**src/rtl/character_move.sv**
```systemverilog
// Player-character position controller: walk / climb / jump / fall FSM that
// advances the registered character position once per frame tick.
module character_move #(
  parameter logic [11:0] X_INIT     = 12'd64,
  parameter logic [11:0] Y_INIT     = 12'd704,
  parameter logic [11:0] X_MAX      = 12'd960,
  parameter logic [7:0]  JUMP_TICKS = 8'd16,
  parameter logic [11:0] JUMP_STEP  = 12'd2,
  parameter logic [11:0] FALL_STEP  = 12'd2,
  parameter logic [2:0]  RAMP_DIV   = 3'd7
) (
  input  logic        clk,
  input  logic        rst,
  input  logic        tick,
  input  logic        left,
  input  logic        right,
  input  logic        up,
  input  logic        down,
  input  logic        jump,
  input  logic        ladder,
  input  logic [1:0]  ramp,
  input  logic [11:0] limit_ypos_min,
  input  logic [11:0] limit_ypos_max,
  input  logic        end_of_ramp,
  input  logic [11:0] landing_ypos,
  output logic [11:0] xpos,
  output logic [11:0] ypos,
  output logic        climbing,
  output logic        jumping,
  output logic        falling,
  output logic        facing_left
);

  typedef enum logic [2:0] {
    S_WALK,
    S_CLIMB,
    S_JUMP_UP,
    S_JUMP_DOWN,
    S_FALL
  } state_e;

  state_e      state_q, state_d;
  logic [11:0] xpos_q, xpos_d;
  logic [11:0] ypos_q, ypos_d;
  logic [11:0] base_y_q, base_y_d;
  logic [2:0]  slope_q, slope_d;
  logic [7:0]  jcnt_q, jcnt_d;
  logic        prev_jump_q, prev_jump_d;
  logic        facing_left_q, facing_left_d;
  logic        climbing_q, climbing_d;
  logic        jumping_q, jumping_d;
  logic        falling_q, falling_d;

  // Decoded key intent: opposing keys cancel each other.
  logic h_left, h_right, h_any, v_up, v_down, jump_rise;
  assign h_left    = left & ~right;
  assign h_right   = right & ~left;
  assign h_any     = left ^ right;
  assign v_up      = up & ~down;
  assign v_down    = down & ~up;
  assign jump_rise = jump & ~prev_jump_q;

  // Candidate positions; every one is saturated so the registers never wrap.
  logic [11:0] x_step;
  logic        x_moved;
  logic [11:0] y_minus1, y_plus1;
  logic [11:0] y_climb_up, y_climb_down;
  logic [11:0] y_jump_up, y_jump_down, y_fall;
  logic [12:0] jump_down_sum, fall_sum;
  logic        ramp_active, ramp_rise, slope_wrap, at_limit;

  always_comb begin
    if (h_right)     x_step = (xpos_q >= X_MAX) ? X_MAX : xpos_q + 12'd1;
    else if (h_left) x_step = (xpos_q == 12'd0) ? 12'd0 : xpos_q - 12'd1;
    else             x_step = xpos_q;
  end

  assign x_moved      = (x_step != xpos_q);
  assign y_minus1     = (ypos_q == 12'd0)    ? 12'd0    : ypos_q - 12'd1;
  assign y_plus1      = (ypos_q == 12'hFFF)  ? 12'hFFF  : ypos_q + 12'd1;
  assign y_climb_up   = (ypos_q > limit_ypos_min) ? ypos_q - 12'd1 : limit_ypos_min;
  assign y_climb_down = (ypos_q < limit_ypos_max) ? ypos_q + 12'd1 : limit_ypos_max;
  assign y_jump_up    = (ypos_q >= JUMP_STEP) ? ypos_q - JUMP_STEP : 12'd0;

  assign jump_down_sum = {1'b0, ypos_q} + {1'b0, JUMP_STEP};
  assign y_jump_down   = (jump_down_sum >= {1'b0, base_y_q}) ? base_y_q : jump_down_sum[11:0];
  assign fall_sum      = {1'b0, ypos_q} + {1'b0, FALL_STEP};
  assign y_fall        = (fall_sum >= {1'b0, landing_ypos}) ? landing_ypos : fall_sum[11:0];

  // Ramp 01 climbs when walking right; ramp 10 climbs when walking left.
  assign ramp_active = (ramp == 2'b01) || (ramp == 2'b10);
  assign ramp_rise   = ((ramp == 2'b01) && h_right) || ((ramp == 2'b10) && h_left);
  assign slope_wrap  = (slope_q == RAMP_DIV);
  assign at_limit    = (ypos_q == limit_ypos_min) || (ypos_q == limit_ypos_max);

  always_comb begin
    // NOTE: every *_d gets its hold value first, so no path through the
    // case below can leave a signal unassigned and infer a latch.
    state_d       = state_q;
    xpos_d        = xpos_q;
    ypos_d        = ypos_q;
    base_y_d      = base_y_q;
    slope_d       = slope_q;
    jcnt_d        = jcnt_q;
    prev_jump_d   = prev_jump_q;
    facing_left_d = facing_left_q;

    if (tick) begin
      prev_jump_d = jump;
      unique case (state_q)
        S_WALK: begin
          if (!ramp_active) slope_d = 3'd0;
          if (end_of_ramp && (ypos_q < landing_ypos)) begin
            state_d = S_FALL;
          end else if (ladder && (up ^ down)) begin
            state_d = S_CLIMB;
          end else if (jump_rise) begin
            state_d  = S_JUMP_UP;
            base_y_d = ypos_q;
            jcnt_d   = JUMP_TICKS;
          end else begin
            xpos_d = x_step;
            if (h_any) facing_left_d = h_left;
            if (ramp_active && x_moved) begin
              slope_d = slope_wrap ? 3'd0 : slope_q + 3'd1;
              if (slope_wrap) ypos_d = ramp_rise ? y_minus1 : y_plus1;
            end
          end
        end

        S_CLIMB: begin
          if (!ladder || (at_limit && h_any)) begin
            state_d = S_WALK;
          end else if (v_up) begin
            ypos_d = y_climb_up;
          end else if (v_down) begin
            ypos_d = y_climb_down;
          end
        end

        S_JUMP_UP: begin
          ypos_d = y_jump_up;
          xpos_d = x_step;
          if (h_any) facing_left_d = h_left;
          if (jcnt_q <= 8'd1) begin
            jcnt_d  = JUMP_TICKS;
            state_d = S_JUMP_DOWN;
          end else begin
            jcnt_d = jcnt_q - 8'd1;
          end
        end

        S_JUMP_DOWN: begin
          xpos_d = x_step;
          if (h_any) facing_left_d = h_left;
          if ((jcnt_q <= 8'd1) || (y_jump_down == base_y_q)) begin
            ypos_d  = base_y_q;
            jcnt_d  = 8'd0;
            state_d = end_of_ramp ? S_FALL : S_WALK;
          end else begin
            ypos_d = y_jump_down;
            jcnt_d = jcnt_q - 8'd1;
          end
        end

        S_FALL: begin
          ypos_d = y_fall;
          if (y_fall == landing_ypos) begin
            state_d = S_WALK;
            slope_d = 3'd0;
          end
        end

        default: state_d = S_WALK;
      endcase
    end
  end

  // Flags are registered alongside the state so they line up with xpos/ypos.
  assign climbing_d = (state_d == S_CLIMB);
  assign jumping_d  = (state_d == S_JUMP_UP) || (state_d == S_JUMP_DOWN);
  assign falling_d  = (state_d == S_FALL);

  // NOTE: sequential state uses non-blocking assignments so every flop samples
  // the pre-edge values of the others, independent of statement order.
  always_ff @(posedge clk) begin
    if (!rst) begin
      state_q       <= S_WALK;
      xpos_q        <= X_INIT;
      ypos_q        <= Y_INIT;
      base_y_q      <= 12'd0;
      slope_q       <= 3'd0;
      jcnt_q        <= 8'd0;
      prev_jump_q   <= 1'b0;
      facing_left_q <= 1'b0;
      climbing_q    <= 1'b0;
      jumping_q     <= 1'b0;
      falling_q     <= 1'b0;
    end else begin
      state_q       <= state_d;
      xpos_q        <= xpos_d;
      ypos_q        <= ypos_d;
      base_y_q      <= base_y_d;
      slope_q       <= slope_d;
      jcnt_q        <= jcnt_d;
      prev_jump_q   <= prev_jump_d;
      facing_left_q <= facing_left_d;
      climbing_q    <= climbing_d;
      jumping_q     <= jumping_d;
      falling_q     <= falling_d;
    end
  end

  assign xpos        = xpos_q;
  assign ypos        = ypos_q;
  assign climbing    = climbing_q;
  assign jumping     = jumping_q;
  assign falling     = falling_q;
  assign facing_left = facing_left_q;

endmodule

```
**config.mk**
```make
export PLATFORM = asap7
export DESIGN_NAME = character_move
export DESIGN_NICKNAME = d
export VERILOG_FILES = /design/src/rtl/character_move.sv
export SDC_FILE = /design/constraint.sdc
export NUM_CORES = 1
export LEC_CHECK = 0
export BUFFER_PORTS_ARGS = -buffer_cell BUFx2_ASAP7_75t_R
export CORE_UTILIZATION = 36
export CORNER = BC
export DETAILED_ROUTE_END_ITERATION = 10
export HOLD_SLACK_MARGIN = 12.0
export PLACE_DENSITY_LB_ADDON = 0.3
export SYNTH_ARGS = -nofsm -noshare
export SYNTH_HDL_FRONTEND = slang
export SYNTH_SLANG_ARGS = --single-unit
export TNS_END_PERCENT = 50
```
**constraint.sdc**
```tcl
# times in ps, capacitances in fF
create_clock -name clk -period 931 [get_ports clk]
set_clock_uncertainty 10 [all_clocks]
set_input_delay 279.3 -clock clk [delete_from_list [all_inputs] [get_ports clk]]
set_output_delay 279.3 -clock clk [all_outputs]
set_load 2 [all_outputs]
```
=== After elaboration in Yosys (flattened, before gate mapping) ===
Index checks and enable logic that the tools add are counted.

* Register bits after elaboration: 55
* Word-level logic and storage cells: 148

* Add/subtract/negate cells: 8
* Magnitude comparators: 8
* Equal/unequal tests: 26
* Muxes and demuxes: 55
* Bitwise gates (word level): 14
* Reductions and logical operators: 26

{| class="wikitable"
|+ Operator list
! cell !! number
|-
| 12-bit two-way mux || 24
|-
| 12-bit one-hot mux with 5 select lines || 1
|-
| 12-bit equality test || 4
|-
| 3-bit two-way mux || 16
|-
| 8-bit two-way mux || 5
|-
| 13-bit by 12-bit greater-or-equal comparator with 1-bit output || 2
|-
| 12-bit by 1-bit adder with 12-bit output, second input constant || 2
|-
| 12-bit logical NOT || 2
|-
| 12-bit less-than comparator || 2
|-
| 12-bit one-hot mux with 2 select lines || 1
|-
| 8-bit one-hot mux with 3 select lines || 1
|-
| 12-bit by 1-bit subtractor with 12-bit output, second input constant || 2
|-
| 2-bit != test, second input constant || 8
|-
| 3-bit one-hot mux with 5 select lines || 1
|-
| 5-bit AND reduction || 3
|-
| 12-bit by 2-bit adder with 13-bit output, second input constant || 1
|-
| 12-bit equality test, second input constant || 1
|-
| 3-bit by 2-bit equality test with 1-bit output, second input constant || 4
|-
| 12-bit by 10-bit greater-or-equal comparator with 1-bit output, second input constant || 1
|-
| 12-bit by 2-bit greater-or-equal comparator with 1-bit output, second input constant || 1
|-
| 12-bit greater-than comparator || 1
|-
| 12-bit != test || 1
|-
| 12-bit by 2-bit subtractor with 12-bit output, second input constant || 1
|-
| 3-bit equality test, second input constant || 3
|-
| 23 further kinds || 49
|}

=== Depth between registers and ports, before layout ===
Gate-level depths: netlist (run 1).

* Depth in word-level cells: 11
* Depth in mapped cells: 13
* Mapped depth without buffers: 9

=== Worst setup path before layout (run 1) ===
Ideal clock, no wire load.

* Path kind: input to register
* Start: in right
* End: reg ypos_q[8] (netlist: ypos[8])
* Arrival: 525.5 ps
* Data required time: 910.9 ps
* Path slack: 385.4 ps
* Stages: 12
* Buffers on the path: 3
* Cells stage by stage: BUFx2 > INVx1 > BUFx2 > AND4x1 > NAND2x1 > OA211x2 > AND5x1 > AO31x2 > AO21x1 > BUFx2 > AO221x1 > OA211x2

* Longest elaborated chain between the ends: 11
* Elaborated cells on any way between the ends: 23
* Those cells by class: eq/ne: 3; mux: 9; bitwise: 4; reduce/logical: 7

{| class="wikitable"
|+ Ends and longest elaborated chain
! item !! RTL line !! source
|-
| start, declared || 16 || <nowiki>input logic right,</nowiki>
|-
| 1-bit NOT || 56 || <nowiki>assign h_left = left & ~right;</nowiki>
|-
| 1-bit bitwise AND || 56 ||
|-
| 1-bit logical AND || 92 || <nowiki>assign ramp_rise = ((ramp == 2'b01) && h_right) || ((ramp == 2'b10) && h_left);</nowiki>
|-
| 1-bit logical OR || 92 ||
|-
| 12-bit two-way mux (2 in series) || 126 || <nowiki>if (slope_wrap) ypos_d = ramp_rise ? y_minus1 : y_plus1;</nowiki>
|-
| 12-bit two-way mux || 124 || <nowiki>if (ramp_active && x_moved) begin</nowiki>
|-
| 12-bit two-way mux || 117 || <nowiki>end else if (jump_rise) begin</nowiki>
|-
| 12-bit two-way mux || 115 || <nowiki>end else if (ladder && (up ^ down)) begin</nowiki>
|-
| 12-bit two-way mux || 113 || <nowiki>if (end_of_ramp && (ypos_q < landing_ypos)) begin</nowiki>
|-
| 12-bit one-hot mux with 5 select lines || 110 || <nowiki>unique case (state_q)</nowiki>
|-
| end signal, assigned || 202 || <nowiki>ypos_q <= ypos_d;</nowiki>
|-
| end, declared || 44 || <nowiki>logic [11:0] ypos_q, ypos_d;</nowiki>
|}

Parallel ways exist; a longest one is shown, timed or not. The select of a mux whose other input is x is not followed.
A chain may end at the register's enable or synchronous reset.

=== Final worst setup path (run 1) ===
* Start: in left
* End: reg ypos_q[4] (netlist: ypos[4])

* Longest elaborated chain between the ends: 11
* Elaborated cells on any way between the ends: 23
* Those cells by class: eq/ne: 3; mux: 9; bitwise: 4; reduce/logical: 7

{| class="wikitable"
|+ Ends and longest elaborated chain
! item !! RTL line !! source
|-
| start, declared || 15 || <nowiki>input logic left,</nowiki>
|-
| 1-bit NOT || 57 || <nowiki>assign h_right = right & ~left;</nowiki>
|-
| 1-bit bitwise AND || 57 ||
|-
| 1-bit logical AND || 92 ||
|-
| 1-bit logical OR || 92 ||
|-
| 12-bit two-way mux (2 in series) || 126 ||
|-
| 12-bit two-way mux || 124 ||
|-
| 12-bit two-way mux || 117 ||
|-
| 12-bit two-way mux || 115 ||
|-
| 12-bit two-way mux || 113 ||
|-
| 12-bit one-hot mux with 5 select lines || 110 ||
|}

Parallel ways exist; a longest one is shown, timed or not. The select of a mux whose other input is x is not followed.

==> impl_results.md, run 1 <==
* Max Cap Violations at 0
* Die area at 372 um^2
* Warnings, synthesis at 1
* Gr usage total at just over 9%
* CTS tree: done
* Clock latency on the worst-skew pair at a little under 50 ps
* CTS Hold Bufs at 0
* Seq. cell area at ~16 um^2
* Resized cells post-CTS at 0
* Placed cell count at 1,057
* Flop-to-flop setup slack at between 500 and 600 ps
* Synth top area cells: DFFHQNx1 (15%), XNOR2x2 (8.1%), AND2x2 (5.9%), AO21x1 (5.4%), OA211x2 (5.4%)
* Post-route ant nets at 0
* # rows at 63
* Synth unique cells at 45
* Setup CP Type: in -> reg
* Crit path largest cell delay at 47 ps
* Fin crit period at 543 ps
* Fin. Hold Viols at 0
* Cells after synthesis at 925
* Pleak at approximately 75 nW
* CP max stage cell: AO21x1
* WL per Instance at 2.72 um
* CTS Buf Count at 5
* Vias in the first global route at roughly 7,900
* Least-Margin Pin Slew at 177 ps
* Nets at 986
* Final GP Congestion at just under 0.6
* Part of the Yosys area used for sequential elements at between 10% and 20%
* Die width at 19.3 um
* WP data arrival at 572 ps
* Critical hold path startpoint: jcnt_q[4]
* Flops & latches, synth at 55
* Maximum vdd drop at 845 uV
* Clock sink count at 55
* Area of the multi-input gates at 83.0 um^2
* R2R depth at 9
* Ant diodes at 0
* Hold depth at 1
* TritonRoute pass-1 iters at 4
* Layout Cells excl Fill at between 1,000 and 1,500
* Cell mode on critical path: AO21x1
* Crit end category: flop
* First-pass GRT wire length at 4330 um
* Area share of the largest cell type after synthesis at 14.9%
* CP max FO at 14
* Mean Syn Cell Area at 0.116 um^2
* CP top delay family: compound AO/OA/AOI/OAI gates
* Total gr overflow at 0
* Synth Net Count at 973
* Outcome: complete, no violations
* Total chip power at 0.000361 W
* Pwr dens at 3220 nW/um^2
* Clock slew at reported path FFs at 24 ps
* Fmax at 1.84 GHz
* Maximum buffer depth of the clock tree at 2
* Drc violations at 0
* # setup viols final at 0
* Ratio of final minimum period to clock period at just under 60%
* Die Y at 19.3 um
* Critical Path RT at 960 ps
* Pin count of the biggest net entering global routing at 46
* Slew HR at 44.8%
* Final wirelength at 2900 um
* Layout cell share with drive strength beyond 1 at 42.5%
* Post-CTS setup buffers at 0
* Critical Path Stages at 10
* Fin util at 38.3%
* Via count at 9,184
* Port buffer count at 75
* CP startpoint kind: input port
* Filler cells at 1,442
* Total number of H-tree levels at 2
* RSZ-0062 raised after global routing: no
* Worst min-delay path category: reg -> reg
* Initial Util at a little under two fifths
* Cell accounting for the most synthesized area: DFFHQNx1
* Netlist Area Pre-Place at 108 um^2
* Core area at 293 um^2
* Final number of max-transition violations at 0
* Setup TNS at 0 ps
* Worst-path cell chain: BUFx2, INVx1, AND4x1, AO33x2, AO21x1, XNOR2x2, AO31x2, AO21x1, AO221x1, OA211x2
* Clk root buf: BUFx4
* DR iter-0 viols at 287
* Vias per cell at roughly 8.6
* HPWL Detailed at 2150 um
* Io pins at 76
* Worst R2R Start: ypos[2]
* Final setup margin at around 390 ps
* Area delta synth->final at 4.24%
* WP buf/inv at 2
* Setup WS pre-CTS at about 340 ps
* R2r endpoint: ypos[4]
* Hold path endpoint: jcnt_q[4]
## stage by stage
stage               cell area, um^2  hold slack (ps)
global route                    112             37.7
global placement                111             35.0
CTS                             112             36.2
floorplan                       108             32.9
finish                          112             35.9
detailed placement              111             34.6
## kinds of logic after synthesis
group           after synthesis  synth area share (%)
xor+xnor                     64                  9.58
simple gates                347                  30.2
compound gates              316                  36.5
fa+ha+maj                     7                 0.854
buf+inv                     136                  7.97
flops                        55                  14.9
## Yosys cell counts (all sizes together)
master and number:
BUF 71, OR3 50, DFFHQN 55, AO22 12, OR2 27, AOI22 5, AO211 9, NAND3 7
OA33 1, OA211 50, AND4 22, OA221 2, AND5 9, OA22 11, NOR2 28, AND3 38
NOR3 7, AO21 67, NAND2 60, OR5 10, OAI21 16, XNOR2 57, AOI211 3, INV 65
OA222 2, OA21 52, MAJ 7, AOI21 18, AND2 73, OR4 16, AOI221 2, AO32 15
OAI22 2, XOR2 7, AO31 4, AO33 1, AO221 33, OA31 11
## cell usage in the layout (no fill, tap or decap), types with 9 or more instances in the layout
master	Yosys	layout
AO32x1	14	14
OR5x1	10	10
AND5x1	9	9
AO22x1	12	12
AND3x1	38	38
XNOR2x2	54	54
OR3x1	49	49
BUFx2	59	76
OA21x2	52	52
OA31x2	11	11
AO21x1	67	67
AND2x2	73	73
NAND2x1	60	60
NOR2x1	28	28
OA22x2	11	11
AO211x2	9	9
INVx1	65	65
DFFHQNx1	55	55
AND4x1	22	22
OAI21x1	16	16
OR4x1	15	15
AOI21x1	18	18
OA211x2	50	50
AO221x1	33	33
OR2x2	27	27
## final cells by class
| cell class | count | share of cell area (%) |
|---|---|---|
| sequential | 55 | 14.3 |
| clock inverter | 2 | 0.351 |
| tap | 126 | 3.28 |
| multi-input combinational | 734 | 74.0 |
| timing repair buffer | 77 | 5.03 |
| inverter | 65 | 2.54 |
| clock buffer | 6 | 0.520 |
## flip-flops by register name, indices dropped and copies added (netlist names)
name and count:
jcnt_q 8, ypos 12, jumping 1, falling 1, prev_jump_q 1, slope_q 3, xpos 12, state_q 3
facing_left 1, climbing 1, base_y_q 12
## worst max-delay path by stage
stage,from,to,slack (ps)
6_report,left,ypos[4],388
5_1_grt,left,ypos[4],386
3_5_place_dp,left,ypos[4],341
3_3_place_gp,left,ypos[4],344
4_1_cts,left,ypos[4],396
2_1_floorplan,right,ypos[8],385
## worst reg2reg max path: cells and delay by family (launching register included)
| family | cells | stage delay, ps |
|---|---|---|
| xor+xnor | 1 | 19 |
| flops | 1 | 99 |
| compound gates | 5 | 149 |
| simple gates | 3 | 153 |
## metal layers
metal	vias up	global-route usage, %	routed length (um)
M1	3440	-	-
M5	0	1.66	61
M6	0	0	0
M3	576	17.7	1350
M7	-	0	0
M2	5114	23.5	1230
M4	54	1.71	254
## report_power, final
group	switching [W]	internal (W)	total, W
Combinational	0.0000918	0.000102	0.000194
Sequential	0.0000181	0.0000987	0.000117
Clock	0.0000340	0.0000161	0.0000501
Total	0.000144	0.000217	0.000361
(Power assumes the default switching activity.)
==> run 2: changes to the inputs <==
- clock period: 931 -> 527 ps (I/O delays scaled with it)
==> run 2 against run 1 <==
  * Register-to-register slack worse by 360 ps
  * Sequential power up 69%
  * Sequential cell count unchanged
  * Sequential share of layout area fell by 0.16 points
  * Die area is the same
  * Via count increased by 0.81%
  * Global-route usage increased by 0.15 points
  * Non-clock buffer count rose by 11
  * Critical path depth unchanged
  * Clock-buffer cell count increased by 2
  * Setup slack worse by 280 ps
  * Critical endpoint is now ypos[8]
==> impl_results.md, run 2 (same netlist as run 1, synthesis figures left out) <==
* Final GP Congestion at 0.602 (+1.6%)
* Clk root buf: BUFx4
* Port buffer count at 75 (unchanged)
* Io pins at 76 (unchanged)
* Clock power share at 18.0% (+4.1 points)
* Max Cap Violations at 0 (unchanged)
* Worst min-delay path category: reg -> reg
* Placed cell count at 1,068 (+1.0%)
* Pin count of the biggest net entering global routing at 46 (unchanged)
* Psw at 0.000251 W (+75%)
* Post-route ant nets at 0 (unchanged)
* RSZ-0062 raised after global routing: no
* Post-CTS setup buffers at 0 (unchanged)
* CP startpoint kind: input port
* Commonest non-fill, non-tap cell in the layout: BUFx2
* Area delta synth->final at 5.39%
* M2 usage at 23.3% (-0.20 points)
* Crit end category: flop
* Vias in the first global route at 8,042 (+1.2%)
* Layout Cells excl Fill at 1,076 (+1.0%)
* Most frequent cells in the layout: BUFx2 (76), AND2x2 (73), AO21x1 (67), INVx1 (65), NAND2x1 (60)
* Total number of H-tree levels at 2 (unchanged)
* Maximum vdd drop at 1690 uV (+100%)
* Resized cells post-CTS at 0 (unchanged)
* DR iter-0 viols at 288 (+0.35%)
* Final number of max-transition violations at 0 (unchanged)
* Total gr overflow at 0 (unchanged)
* First-pass GRT wire length at 4360 um (+0.62%)
* # rows at 63 (unchanged)
* Slew HR at 60.6% (+16 points)
* Sequential share of power at 29.6% (-2.8 points)
* Setup crit start: left
* Clock latency on the worst-skew pair at 48 ps (about the same)
* Placed cell area at 112 um^2 (+0.87%)
* Die width at 19.3 um (unchanged)
* Fmax at about 2.4 GHz
* Int Pwr at 0.000419 W (+93%)
* Initial Util at 36.7% (unchanged)
* Final Cell Area at 113 um^2 (+1.1%)
* Critical Path RT at 557 ps (-403 ps)
* Total chip power at 0.000670 W (+86%)
* Fin crit period at around 420 ps
* M3 usage at 18.1% (+0.41 points)
* CTS Hold Bufs at 0 (unchanged)
* Sw Ratio at 37.5% (-2.3 points)
* Core area at 293 um^2 (unchanged)
* Comb pwr share at 52.4% (-1.4 points)
* Pleak at 77.1 nW (+2.5%)
* # setup viols final at 0 (unchanged)
* WL per Instance at 2.70 um (-0.71%)
* Pwr dens at 5910 nW/um^2 (+84%)
* Maximum buffer depth of the clock tree at 2 (unchanged)
* Top Usage Layer GRT: M2
* Setup CP Type: in -> reg
* HPWL Detailed at 2200 um (+2.2%)
* Nets at 997 (+1.1%)
* Die Y at 19.3 um (unchanged)
* Via count at 9,258 (+0.81%)
* TritonRoute pass-1 iters at 4 (unchanged)
* CTS Buf Count at 5 (unchanged)
* CP max FO at 14 (unchanged)
* Critical hold path startpoint: jcnt_q[4]
* Setup TNS at 0 ps (unchanged)
* Gr usage total at 9.33% (+0.15 points)
* Flop-to-flop setup slack at 138 ps (-363 ps)
* Fin. Hold Viols at 0 (unchanged)
* Vias per cell at 8.60 (-0.22%)
* WP data arrival at 447 ps (-125 ps)
* Least-Margin Pin Slew at 126 ps (-50.6 ps)
* CTS tree: done
* Clock sink count at 55 (unchanged)
* Drc violations at 0 (unchanged)
* Ant diodes at 0 (unchanged)
* Die area at 372 um^2 (unchanged)
* Clock slew at reported path FFs at 24 ps (about the same)
* Layout cell share with drive strength beyond 1 at 43.2% (+0.67 points)
* Grt M4 use at 2.07% (+0.36 points)
* Worst R2R Start: ypos[4]
* Final wirelength at 2910 um (+0.31%)
* Ratio of final minimum period to clock period at between 70 and 80%
* Outcome: complete, no violations
==> run 2: critical path: stages <==
cell	delay (ps)
BUFx2	24
INVx1	22
AND4x1	37
AO33x2	43
AO21x1	19
XNOR2x2	23
AO31x2	21
AO21x1	47
AO221x1	27
OA211x2	19
==> run 2: power groups by stage <==
stage               combinational (W)  sequential [W]  clock [W]
finish                       0.000352        0.000198   0.000120
floorplan                    0.000320        0.000189          0
global route                 0.000364        0.000200   0.000126
global placement             0.000348        0.000205          0
CTS                          0.000350        0.000198   0.000122
detailed placement           0.000349        0.000205          0
==> run 2: stage by stage <==
stage	utilization (%)	setup WS, ps	hold slack (ps)
floorplan	-	103	32.9
global placement	38.3	60.9	34.8
detailed placement	38.3	59.4	35.3
CTS	38.7	116	36.5
global route	38.7	106	38.8
finish	38.7	110	36.4
==> run 2: final cells by class <==
class	instances	area, um^2
fillers	1503	180
clock buffers	8	1.25
multi-input cells	734	83.0
flip-flops and latches	55	16.0
repair buffers	88	6.60
inverters	65	2.84
well taps	126	3.67
==> run 2: worst paths after layout <==
kind,end,cells after the start
min reg2reg,jcnt_q[4],1
min,jcnt_q[4],1
max,ypos[8],10
max reg2reg,ypos[8],10
==> run 2: per-layer routing <==
metal,wire [um],part of all wire (%)
M2,1190,41
M3,1350,46
M4,292,10
M5,70,2.4
M6,0,0
M7,0,0
